===== src/rtl/timer_pkg.sv =====
// Shared constants and the prescaler exponent clamp for the timer counting core.
package timer_pkg;

  localparam int         TIMER_CNT_W   = 64;
  localparam logic [3:0] TIMER_DIV_MAX = 4'd8;
  localparam int         TIMER_PRE_W   = 8;

  // Exponents above the legal maximum saturate rather than alias.
  function automatic logic [3:0] div_clamp(input logic [3:0] val, input logic [3:0] lim);
    return (val > lim) ? lim : val;
  endfunction

endpackage


===== src/rtl/timer_prescaler.sv =====
// Power-of-two prescaler: tracks the divide phase and emits the per-cycle increment strobe.
module timer_prescaler
  import timer_pkg::*;
#(
  parameter logic [3:0] DIV_MAX = TIMER_DIV_MAX
) (
  input  logic       clk,
  input  logic       rst_n,
  input  logic       timer_en,
  input  logic       div_en,
  input  logic [3:0] div_val,
  input  logic       count_clr,
  input  logic       halt,
  output logic       inc
);

  localparam logic [TIMER_PRE_W:0] ONE = 1;

  logic [TIMER_PRE_W-1:0] pre_cnt;
  logic [3:0]             div_shadow;
  logic [3:0]             div_eff;
  logic [TIMER_PRE_W:0]   pre_last;
  logic                   at_last;
  logic                   restart;

  always_comb begin
    div_eff  = div_clamp(div_val, DIV_MAX);
    pre_last = (ONE << div_eff) - ONE;
    at_last  = ({1'b0, pre_cnt} == pre_last);
    // A new divide ratio always starts a fresh period.
    restart  = ~timer_en | ~div_en | count_clr | (div_val != div_shadow);
    inc      = timer_en & ~count_clr & ~halt & (div_en ? at_last : 1'b1);
  end

  always_ff @(posedge clk or negedge rst_n) begin
    if (!rst_n) begin
      pre_cnt    <= '0;
      div_shadow <= '0;
    end else begin
      div_shadow <= div_val;
      if (restart) begin
        pre_cnt <= '0;
      end else if (halt) begin
        pre_cnt <= pre_cnt;
      end else if (at_last) begin
        pre_cnt <= '0;
      end else begin
        pre_cnt <= pre_cnt + 1'b1;
      end
    end
  end

endmodule


===== src/rtl/timer_counter.sv =====
// 64-bit timer count with prescaler, half-word software load, clear and tick strobe.
// Optional debug freeze is enabled by defining TIMER_DBG_HALT_EN.
module timer_counter
  import timer_pkg::*;
#(
  parameter int         CNT_W   = TIMER_CNT_W,
  parameter logic [3:0] DIV_MAX = TIMER_DIV_MAX
) (
  input  logic             sys_clk,
  input  logic             sys_rst_n,
  input  logic             timer_en,
  input  logic             div_en,
  input  logic [3:0]       div_val,
  input  logic             count_clr,
  input  logic             ld_lo,
  input  logic             ld_hi,
  input  logic [31:0]      ld_data,
`ifdef TIMER_DBG_HALT_EN
  input  logic             dbg_halt,
`endif
  output logic [CNT_W-1:0] count,
  output logic             tick
);

  logic inc;
  logic load;
  logic halt;

`ifdef TIMER_DBG_HALT_EN
  assign halt = dbg_halt;
`else
  assign halt = 1'b0;
`endif

  assign load = ld_lo | ld_hi;

  timer_prescaler #(
    .DIV_MAX(DIV_MAX)
  ) u_prescaler (
    .clk      (sys_clk),
    .rst_n    (sys_rst_n),
    .timer_en (timer_en),
    .div_en   (div_en),
    .div_val  (div_val),
    .count_clr(count_clr),
    .halt     (halt),
    .inc      (inc)
  );

  // Clear beats load beats increment; an increment lost to a load raises no tick.
  always_ff @(posedge sys_clk or negedge sys_rst_n) begin
    if (!sys_rst_n) begin
      count <= '0;
      tick  <= 1'b0;
    end else begin
      tick <= inc & ~load;
      if (count_clr) begin
        count <= '0;
      end else if (load) begin
        if (ld_lo) count[31:0]       <= ld_data;
        if (ld_hi) count[CNT_W-1:32] <= ld_data;
      end else if (inc) begin
        count <= count + 1'b1;
      end
    end
  end

endmodule

===== config.mk =====
export PLATFORM = ihp-sg13g2
export DESIGN_NAME = timer_counter
export DESIGN_NICKNAME = d
export VERILOG_FILES = /design/src/rtl/timer_pkg.sv /design/src/rtl/timer_prescaler.sv /design/src/rtl/timer_counter.sv
export SDC_FILE = /design/constraint.sdc
export NUM_CORES = 1
export LEC_CHECK = 0
export ABC_AREA = 1
export BUFFER_PORTS_ARGS = -buffer_cell sg13g2_buf_4
export CAP_MARGIN = 20
export CORE_ASPECT_RATIO = 0.7
export CORE_MARGIN = 18
export CORE_UTILIZATION = 61
export CTS_BUF_LIST = sg13g2_buf_8 sg13g2_buf_16
export DETAILED_ROUTE_END_ITERATION = 7
export GPL_TIMING_DRIVEN = 0
export PLACE_DENSITY = 0.91
export SLEW_MARGIN = 10
export SYNTH_ARGS = -nofsm -noshare
export SYNTH_HDL_FRONTEND = slang
export SYNTH_SLANG_ARGS = --single-unit

===== constraint.sdc =====
create_clock -name sys_clk -period 5.44 [get_ports sys_clk]
set_clock_uncertainty 0.05 [all_clocks]
set_input_delay 0.544 -clock sys_clk [delete_from_list [all_inputs] [get_ports sys_clk]]
set_output_delay 0.544 -clock sys_clk [all_outputs]
set_load 0.02 [all_outputs]

==> results.toml, run 1 <==
[clocking]
cts_made_buffers = 17
ctsResizeCount = 0
cts_sinks = 77
clk_path_buf_depth = 2
insertion_delay_ps = 290
path_clk_slew_ps = 30
postCtsHoldBufs = 0
cts_max_level = 4
cts_tree = "built"
clockRootBuffer = "buf_8"
post-cts-setup-buffers = 0

[synthesis]
synth_xor_xnor_area_share_pct = 1.31
yosys_warnings = 1
synth.avg_cell_area_sq_um = 13.0
synthTopCellsByArea = "dfrbpq_1 43%, nand2_1 7.4%, a21oi_1 7.0%, inv_1 6.7%, nor2_1 6.6%"
synthSimpleGateAreaFrac_pct = 28.1
syn_area_sq_um = 8850
synth_comb_area_leader = "simple AND/OR/NAND/NOR gates"
yosysTopAreaCell = "dfrbpq_1"
synth_top_area_share_pct = 42.6
synth-seq-cells = 77
synthTopCellsByCount = "109 x inv_1, 90 x nand2_1, 80 x nor2_1"
synth_compound_area_share_pct = 18.9
syn-num-nets = 723
ys.flop_type = "dfrbpq_1"
ys_types = 31
seq_area_frac_synth_pct = 42.6
yosysMostFrequentCell = "inv_1"
synth_mux_area_share_pct = 0
syn_inst = 680

[place]
gp_congestion = 0.526
io_buffers = 107
dp_hpwl_mm = 19.1
place_ws_ps = 1940

[worst_setup_path]
crit_path_start_kind = "flop"
r2r_slack_ps = 1720
end_kind = "flop"
arrival_ps = 3840
path_max_fanout = 8
required_ps = 5560
critical_path_class = "reg2reg"

[finish]
drive_above_1_share_pct = 17.1
multi_input_area_sq_um = 4280
seq_area_sq_um = 3770
antennaDiodeCount = 0
fin_nets = 886
area_growth_pct = 29.2
n_fill_cell = 555
final_util_pct = 81.1

[floorplanning]
taps = 0
die_area_sq_um = 24600
die_h_um = 137
initial_core_util_pct = 62.8
ios = 108
core_area_sq_um = 14100
die_x_um = 180
rows = 26

[timing]
finalHoldViolCount = 0
fin_setup_tns_ps = 0
drv_slew = 0
slew_headroom_pct = 83.2
tightest_slew_ps = 421
rsz0062_at_grt = "no"
drv_fanout = 1
holdWs_ps = 265
worst_slack_ps = 1720
period_minus_slack_ps = 3720
max_freq_mhz = 269
fin_crit_sh_pct = 68.5
finalSetupViolCount = 0

[global_route]
grt-ovfl-total = 0
gr-usage-all-layers_pct = 13.1
grt_pass1_vias = 5396
grt_pass1_wl_mm = 37.5
grt_max_degree = 17
antenna_found_initial = 0

[detailed_routing]
wirelength_mm = 24.2
drcViolationCount = 0
viasPerCell = 6.73
wl_per_cell_um = 28.7
vias = 5682
ant_nets = 0
first_pass_iters = 5
drt_iter0_markers = 846

[run_status]
violations = "max-fanout violations"
status = "complete, but fails checks"

[power]
p_per_area_nw_per_um2 = 150
ir_drop_mv = 2.29
leakagePower_nw = 262

[flow_run]
drv_cap = 0

[hold_path]
hold_class = "reg2reg"
## metrics by stage
stage,std cells,power (W),area (sq um)
2_1_floorplan,680,0.000958,8850
3_3_place_gp,787,0.00107,10400
3_5_place_dp,824,0.00109,10700
4_1_cts,844,0.00172,11400
5_1_grt,844,0.00177,11400
6_report,844,0.00172,11400
## metal layers
| layer | wire [um] | vias to the layer above | global-route usage [%] |
|---|---|---|---|
| Metal1 | - | 2673 | - |
| Metal2 | 11400 | 2574 | 33.1 |
| Metal3 | 10600 | 421 | 20.3 |
| Metal4 | 2170 | 14 | 0.744 |
| Metal5 | 68 | - | 0 |
## cells in the final DEF (no fill, tap or decap)
cell type  synthesis  routed
nand4_1           11      11
nand2_1           90      90
buf_2              1       1
xnor2_1            5       5
nand2b_1           4       4
dfrbpq_1          77      77
nor3_1            19      19
nor2b_1           11      11
buf_16             0      16
buf_8              1       2
a21oi_1           68      68
nor2_1            80      80
nor4_2             1       1
nand3_1           38      38
and3_1             5       5
buf_1             22      59
a21oi_2            1       1
nand2b_2           2       2
xor2_1             3       3
nand3b_1           6       6
or2_1              1       1
and2_1             1       1
a21o_1             3       3
nor4_1             7       7
o21ai_1           46      46
a221oi_1           1       1
a22oi_1           53      53
nand2_2            1       1
nor2_2             2       2
nor3_2            10      10
buf_4              1     108
inv_1            109     112
## state kept, by name, summed over array words and instances, names as in the netlist
signal	flops
u_prescaler.pre_cnt	8
tick	1
u_prescaler.div_shadow	4
count	64
## critical path, cell delays in order, from the launching register on
cell and delay [ps]:
dfrbpq_1 230, nand3_1 190, nor3_2 160, nand4_1 260
nor3_2 190, nand4_1 220, nor3_2 190, nand4_1 310
nor3_2 210, nand4_1 330, nor3_2 240, nand4_1 270
nor3_2 140, buf_8 110, buf_1 170, nand2b_2 70
nand2_1 50, nand2_1 60, o21ai_1 50, a21oi_1 80
## path summary, 6_finish.rpt
check	endpoint	cells after the start	from
worst min register to register	u_prescaler.pre_cnt[0]$_DFF_PN0_	1	u_prescaler.pre_cnt[0]$_DFF_PN0_
worst min-delay path	u_prescaler.pre_cnt[0]$_DFF_PN0_	1	u_prescaler.pre_cnt[0]$_DFF_PN0_
min in group asynchronous	count[25]$_DFFE_PN0P_	2	sys_rst_n
max in group asynchronous	u_prescaler.pre_cnt[0]$_DFF_PN0_	4	sys_rst_n
worst max-delay path	count[59]$_DFFE_PN0P_	19	count[0]$_DFFE_PN0P_
worst max register to register	count[59]$_DFFE_PN0P_	19	count[0]$_DFFE_PN0P_
## cell families after synthesis
| group | after synthesis |
|---|---|
| AND/OR/NAND/NOR | 289 |
| AO/OA/AOI/OAI | 172 |
| buffers and inverters | 134 |
| flip-flops | 77 |
| XOR/XNOR | 8 |
## power by group
group	internal [W]	switching (W)
clock network	0.000441	0.000191
registers	0.000820	0.0000341
logic	0.0000970	0.000137
total	0.00136	0.000361
## layout make-up
class	instances	area share (%)
sequential	77	33.0
multi-input combinational	469	37.4
buffer	25	1.81
clock buffer	17	6.55
timing repair buffer	144	15.9
clock inverter	3	0.143
inverter	109	5.19
Power figures use the tool's default switching activity.
==> run 2: changes to the inputs <==
--- a/config.mk
+++ b/config.mk
@@ -10,11 +10,11 @@
 export CAP_MARGIN = 20
 export CORE_ASPECT_RATIO = 0.7
 export CORE_MARGIN = 18
-export CORE_UTILIZATION = 61
+export CORE_UTILIZATION = 57
 export CTS_BUF_LIST = sg13g2_buf_8 sg13g2_buf_16
 export DETAILED_ROUTE_END_ITERATION = 7
 export GPL_TIMING_DRIVEN = 0
-export PLACE_DENSITY = 0.91
+export PLACE_DENSITY = 0.86
 export SLEW_MARGIN = 10
 export SYNTH_ARGS = -nofsm -noshare
 export SYNTH_HDL_FRONTEND = slang
==> constraint.sdc (replaced) <==
create_clock -name sys_clk -period 3.5 [get_ports sys_clk]
set_clock_uncertainty 0.05 [all_clocks]
set_input_delay 0.35 -clock sys_clk [delete_from_list [all_inputs] [get_ports sys_clk]]
set_output_delay 0.35 -clock sys_clk [all_outputs]
set_load 0.02 [all_outputs]
==> run 2 against run 1 <==
The run still ends with max-fanout violations unresolved. Sequential power up 56%. Setup slack worse by 1500 ps. Final cell count up 1.8%. Die area up 5.4%. Global-route usage down 0.52 points. Final area up 1.0%. Combinational power up 56%. Fmax up 14%. Clock power up 54%. Non-clock buffer count up 15. Critical path depth up 3. Sequential share of layout area down 0.34 points. Critical endpoint unchanged.
==> results.toml, run 2 (synthesized netlist as in run 1, its figures left out) <==
[detailed_routing]
wirelength_mm = 24.3
viasPerCell = 6.72
ant_nets = 0
drt_iter0_markers = 647
vias = 5771
wl_per_cell_um = 28.3
first_pass_iters = 5
drcViolationCount = 0

[hold_path]
hold_path_end = "u_prescaler.div_shadow[0]$_DFF_PN0_"
hold_class = "in2reg"
hp-start = "div_val[0]"
hold_depth = 1

[worst_setup_path]
required_ps = 3620
path_max_fanout = 8
end_kind = "flop"
r2r-start = "count[0]$_DFFE_PN0P_"
r2r_cells = 22
r2r_slack_ps = 220
crit_path_start_kind = "flop"
critical_path_class = "reg2reg"
arrival_ps = 3400
r2r_end = "count[59]$_DFFE_PN0P_"

[global_route]
grt_max_degree = 17
grt_pass1_wl_mm = 37.1
gr-usage-all-layers_pct = 12.6
grt-ovfl-total = 0
antenna_found_initial = 0
grt_pass1_vias = 5426

[flow_run]
drv_cap = 0

[power]
leakagePower_nw = 314
p_per_area_nw_per_um2 = 231
finalPower_w = 0.00267
ir_drop_mv = 6.97

[clocking]
insertion_delay_ps = 290
cts_sinks = 77
path_clk_slew_ps = 30
cts_made_buffers = 17
clk_path_buf_depth = 2
cts_tree = "built"
cts_max_level = 4
ctsResizeCount = 0
clockRootBuffer = "buf_8"

[floorplanning]
rows = 27
core_area_sq_um = 15100
die_x_um = 185
die_area_sq_um = 25900
ios = 108
initial_core_util_pct = 58.5
taps = 0
die_h_um = 140

[place]
dp_hpwl_mm = 19.1
io_buffers = 107
gp_congestion = 0.544

[timing]
drv_slew = 0
tightest_slew_ps = 330
slew_headroom_pct = 86.8
drv_fanout = 1
period_minus_slack_ps = 3280
finalSetupViolCount = 0
fin_crit_sh_pct = 93.7
max_freq_mhz = 305
finalHoldViolCount = 0

[run_status]
status = "complete, but fails checks"
violations = "max-fanout violations"

[finish]
layout_commonest_cell = "inv_1"
final_cell_mix = "112 x inv_1, 108 x buf_4, 90 x nand2_1"
top_register = "count"
drive_above_1_share_pct = 17.3
final_util_pct = 76.4
n_fill_cell = 653
largestRegisters = "count: 64 flops, u_prescaler.pre_cnt: 8 flops, u_prescaler.div_shadow: 4 flops"
largest_register_ffs = 64
area_growth_pct = 30.6
multi_input_area_sq_um = 4280
seq_area_sq_um = 3770
fin_nets = 901
antennaDiodeCount = 0
-- run 2: worst max-delay path: stages, from the launching register on --
cell and delay (ps):
dfrbpq_1 230, nand3_1 170, nor3_2 160, nand4_1 130
buf_2 120, nor3_2 140, nand4_1 200, nor3_2 170
nand4_1 120, buf_2 120, nor3_2 160, nand4_1 150
buf_2 110, nor3_2 140, nand4_1 150, buf_2 130
nor3_2 90, buf_8 100, buf_1 180, nand2_2 100
nor2_1 80, o21ai_1 90, a21oi_1 80
-- run 2: final cells by class --
type / instances / area share (%)
multi-input combinational: 469 / 37.0
sequential: 77 / 32.6
timing repair buffer: 159 / 16.8
clock buffer: 17 / 6.48
inverter: 109 / 5.13
buffer: 25 / 1.79
clock inverter: 3 / 0.141
-- run 2: worst max-delay path by stage --
stage / from / to / slack (ps) / depth (start not counted)
3_5_place_dp: count[0]$_DFFE_PN0P_ / count[53]$_DFFE_PN0P_ / -100 / 18
5_1_grt: count[0]$_DFFE_PN0P_ / count[58]$_DFFE_PN0P_ / -20 / 22
4_1_cts: count[0]$_DFFE_PN0P_ / count[59]$_DFFE_PN0P_ / 80 / 20
6_report: count[0]$_DFFE_PN0P_ / count[59]$_DFFE_PN0P_ / 220 / 22
2_1_floorplan: count[0]$_DFFE_PN0P_ / count[63]$_DFFE_PN0P_ / 740 / 17
3_3_place_gp: count[0]$_DFFE_PN0P_ / count[63]$_DFFE_PN0P_ / 280 / 17
-- run 2: report_power, final --
part | internal (W) | switching (W) | total [W]
combinational | 0.000151 | 0.000214 | 0.000365
sequential | 0.00127 | 0.0000544 | 0.00133
clock | 0.000686 | 0.000289 | 0.000974
total | 0.00211 | 0.000557 | 0.00267
-- run 2: timing repair --
action                                  in CTS  in global routing
endpoints found under the setup margin       5                 19
hold endpoints to repair                     0                  0
hold buffers                                 0                  0
setup buffers                                3                 12
pin swaps                                    2                  6
-- run 2: through the flow --
| step | hold slack (ps) | setup TNS [ps] | worst slack (ps) | instances | area [sq um] |
|---|---|---|---|---|---|
| 2_1_floorplan | 225 | 0 | 739 | 680 | 8850 |
| 3_3_place_gp | 251 | 0 | 284 | 787 | 10400 |
| 3_5_place_dp | 253 | -324 | -105 | 824 | 10700 |
| 4_1_cts | 89.8 | 0 | 78.9 | 847 | 11500 |
| 5_1_grt | 81.5 | -18.7 | -18.7 | 859 | 11600 |
| 6_report | 102 | 0 | 220 | 859 | 11600 |
-- run 2: per-layer routing --
metal | part of all wire, % | vias to the layer above | routed length (um) | GRT usage [%]
Metal5 | 0.44 | - | 108 | 0
Metal4 | 9.6 | 16 | 2330 | 1.25
Metal3 | 44 | 425 | 10800 | 20.2
Metal2 | 46 | 2612 | 11100 | 30.2
Metal1 | - | 2718 | - | -
==> run 3: changes to the inputs <==
--- a/config.mk
+++ b/config.mk
@@ -5,12 +5,12 @@
 export SDC_FILE = /design/constraint.sdc
 export NUM_CORES = 1
 export LEC_CHECK = 0
-export ABC_AREA = 1
+export ABC_AREA = 0
 export BUFFER_PORTS_ARGS = -buffer_cell sg13g2_buf_4
 export CAP_MARGIN = 20
 export CORE_ASPECT_RATIO = 0.7
-export CORE_MARGIN = 18
-export CORE_UTILIZATION = 57
+export CORE_MARGIN = 20
+export CORE_UTILIZATION = 58
 export CTS_BUF_LIST = sg13g2_buf_8 sg13g2_buf_16
 export DETAILED_ROUTE_END_ITERATION = 7
 export GPL_TIMING_DRIVEN = 0
==> run 3 against run 2 <==
The flow still finishes with violations (max-fanout violations). Core utilization rose by 1.8 points. Global-route usage is 0.97 points higher. Critical path depth is 10 lower. Critical path type is now in2reg. Critical endpoint is now count[61]$_DFFE_PN0P_. Largest cell class unchanged. Highest routed layer unchanged.
==> results.toml, run 3 <==
[finish]
largestRegisters = "count: 64 flops, u_prescaler.pre_cnt: 8 flops, u_prescaler.div_shadow: 4 flops"
layout_commonest_cell = "buf_4"
top_register = "count"
final_cell_mix = "108 x buf_4, 84 x o21ai_1, 79 x nand2_1"
fin_nets = 922
area_growth_pct = 26.5
drive_above_1_share_pct = 17.2
antennaDiodeCount = 0
largest_register_ffs = 64

[clocking]
cts_sinks = 77
insertion_delay_ps = 300
clk_path_buf_depth = 2
ctsResizeCount = 0
post-cts-setup-buffers = 0
cts_max_level = 4
postCtsHoldBufs = 0
clockRootBuffer = "buf_8"
path_clk_slew_ps = 30
cts_made_buffers = 17
cts_tree = "built"

[floorplanning]
core_area_sq_um = 15800
die_h_um = 148
taps = 0
die_x_um = 195
initial_core_util_pct = 61.8
die_area_sq_um = 28900
rows = 27
ios = 108

[power]
p_per_area_nw_per_um2 = 213
switchingPower_w = 0.000549
swShare_pct = 20.9
p_seq_share_pct = 49.8
p_int_w = 0.00208
ir_drop_mv = 4.55
leakagePower_nw = 306
p_clk_share_pct = 37.8
combPwrFrac_pct = 12.3

[synthesis]
synthTopCellsByArea = "dfrbpq_1 39%, o21ai_1 7.8%, nand2_1 5.9%, nor2_1 5.0%, a22oi_1 3.9%"
ys.flop_type = "dfrbpq_1"
synth-seq-cells = 77
syn_area_sq_um = 9750
yosysTopAreaCell = "dfrbpq_1"
syn-num-nets = 757
yosysMostFrequentCell = "o21ai_1"
synthTopCellsByCount = "84 x o21ai_1, 79 x nand2_1, 77 x dfrbpq_1"
synth.avg_cell_area_sq_um = 13.7
synth_top_area_share_pct = 38.7
yosys_warnings = 1
seq_area_frac_synth_pct = 38.7
ys_types = 34
syn_inst = 714

[hold_path]
hold_class = "in2reg"
hp-start = "div_val[2]"
hold_path_end = "u_prescaler.div_shadow[2]$_DFF_PN0_"
hold_depth = 1

[timing]
rsz0062_at_grt = "no"
max_freq_mhz = 430
slew_headroom_pct = 83.1
drv_slew = 0
fin_setup_tns_ps = 0
fin_crit_sh_pct = 66.4
finalHoldViolCount = 0
tightest_slew_ps = 423
period_minus_slack_ps = 2320
finalSetupViolCount = 0
holdWs_ps = 97.2
worst_slack_ps = 1180
drv_fanout = 1

[global_route]
grt-ovfl-total = 0
grt_pass1_vias = 6154
grt_max_degree = 17
antenna_found_initial = 0
grt_pass1_wl_mm = 44.6
gr-usage-all-layers_pct = 13.6

[worst_setup_path]
critical_path_class = "in2reg"
crit_path_start_kind = "input pin"
r2r_end = "count[62]$_DFFE_PN0P_"
end_kind = "flop"
r2r_cells = 10
required_ps = 3600
r2r_slack_ps = 1190
arrival_ps = 2430
r2r-start = "count[3]$_DFFE_PN0P_"
path_max_fanout = 8

[place]
io_buffers = 105
gp_congestion = 0.545
dp_hpwl_mm = 23.1
place_ws_ps = 1050

[detailed_routing]
first_pass_iters = 5
drcViolationCount = 0
ant_nets = 0
viasPerCell = 7.38
vias = 6490
wirelength_mm = 29.7
wl_per_cell_um = 33.8
drt_iter0_markers = 760

[run_status]
status = "complete, but fails checks"
violations = "max-fanout violations"

[flow_run]
drv_cap = 0
## run 3: worst max-delay path, stage by stage
cell	delay [ps]
buf_1	140
inv_1	120
buf_1	180
a21oi_1	100
buf_1	150
buf_1	230
buf_1	180
buf_1	260
buf_1	190
buf_1	260
a22oi_1	130
o21ai_1	120
## run 3: how the worst max path moves through the flow
stage / end / slack, ps / from
2_1_floorplan: count[46]$_DFFE_PN0P_ / 1740 / div_val[2]
3_5_place_dp: count[61]$_DFFE_PN0P_ / 1050 / ld_hi
3_3_place_gp: count[61]$_DFFE_PN0P_ / 1390 / ld_hi
5_1_grt: count[55]$_DFFE_PN0P_ / 1090 / count[3]$_DFFE_PN0P_
6_report: count[61]$_DFFE_PN0P_ / 1180 / ld_hi
4_1_cts: count[62]$_DFFE_PN0P_ / 1280 / count[19]$_DFFE_PN0P_
## run 3: final cells by class
cell class                 count  area (sq um)
sequential                    77          3770
clock buffer                  17           749
fill                         680          3440
inverter                      34           185
buffer                        54           504
timing repair buffer         146          1820
clock inverter                 3          16.3
multi-input combinational    549          5290
## run 3: cell families after synthesis
logic type / synth area share, %
compound gates: 18.3
xor+xnor: 2.09
buf+inv: 7.07
flops: 38.7
mux: 0.931
simple gates: 32.9
## run 3: per-layer routing
layer / routed length (um) / vias to the layer above / GRT usage (%)
Metal4: 2880 / 40 / 0.662
Metal5: 348 / - / 0.345
Metal1: - / 2941 / -
Metal3: 14000 / 528 / 22.7
Metal2: 12500 / 2981 / 31.7
## run 3: through the flow
stage	total power (W)	utilization, %	instances	area, sq um
final	0.00263	78.2	880	12300
after global routing	0.00269	78.2	880	12300
after CTS	0.00262	78.2	880	12300
after detailed placement	0.00163	73.3	860	11600
after global placement	0.00161	71.5	819	11300
after floorplan	0.00145	-	714	9750
## run 3: power groups by stage
stage	combinational, W	clock (W)	sequential, W
3_3_place_gp	0.000296	0	0.00131
4_1_cts	0.000320	0.000995	0.00131
3_5_place_dp	0.000317	0	0.00132
2_1_floorplan	0.000116	0	0.00133
5_1_grt	0.000346	0.00103	0.00131
6_report	0.000324	0.000994	0.00131
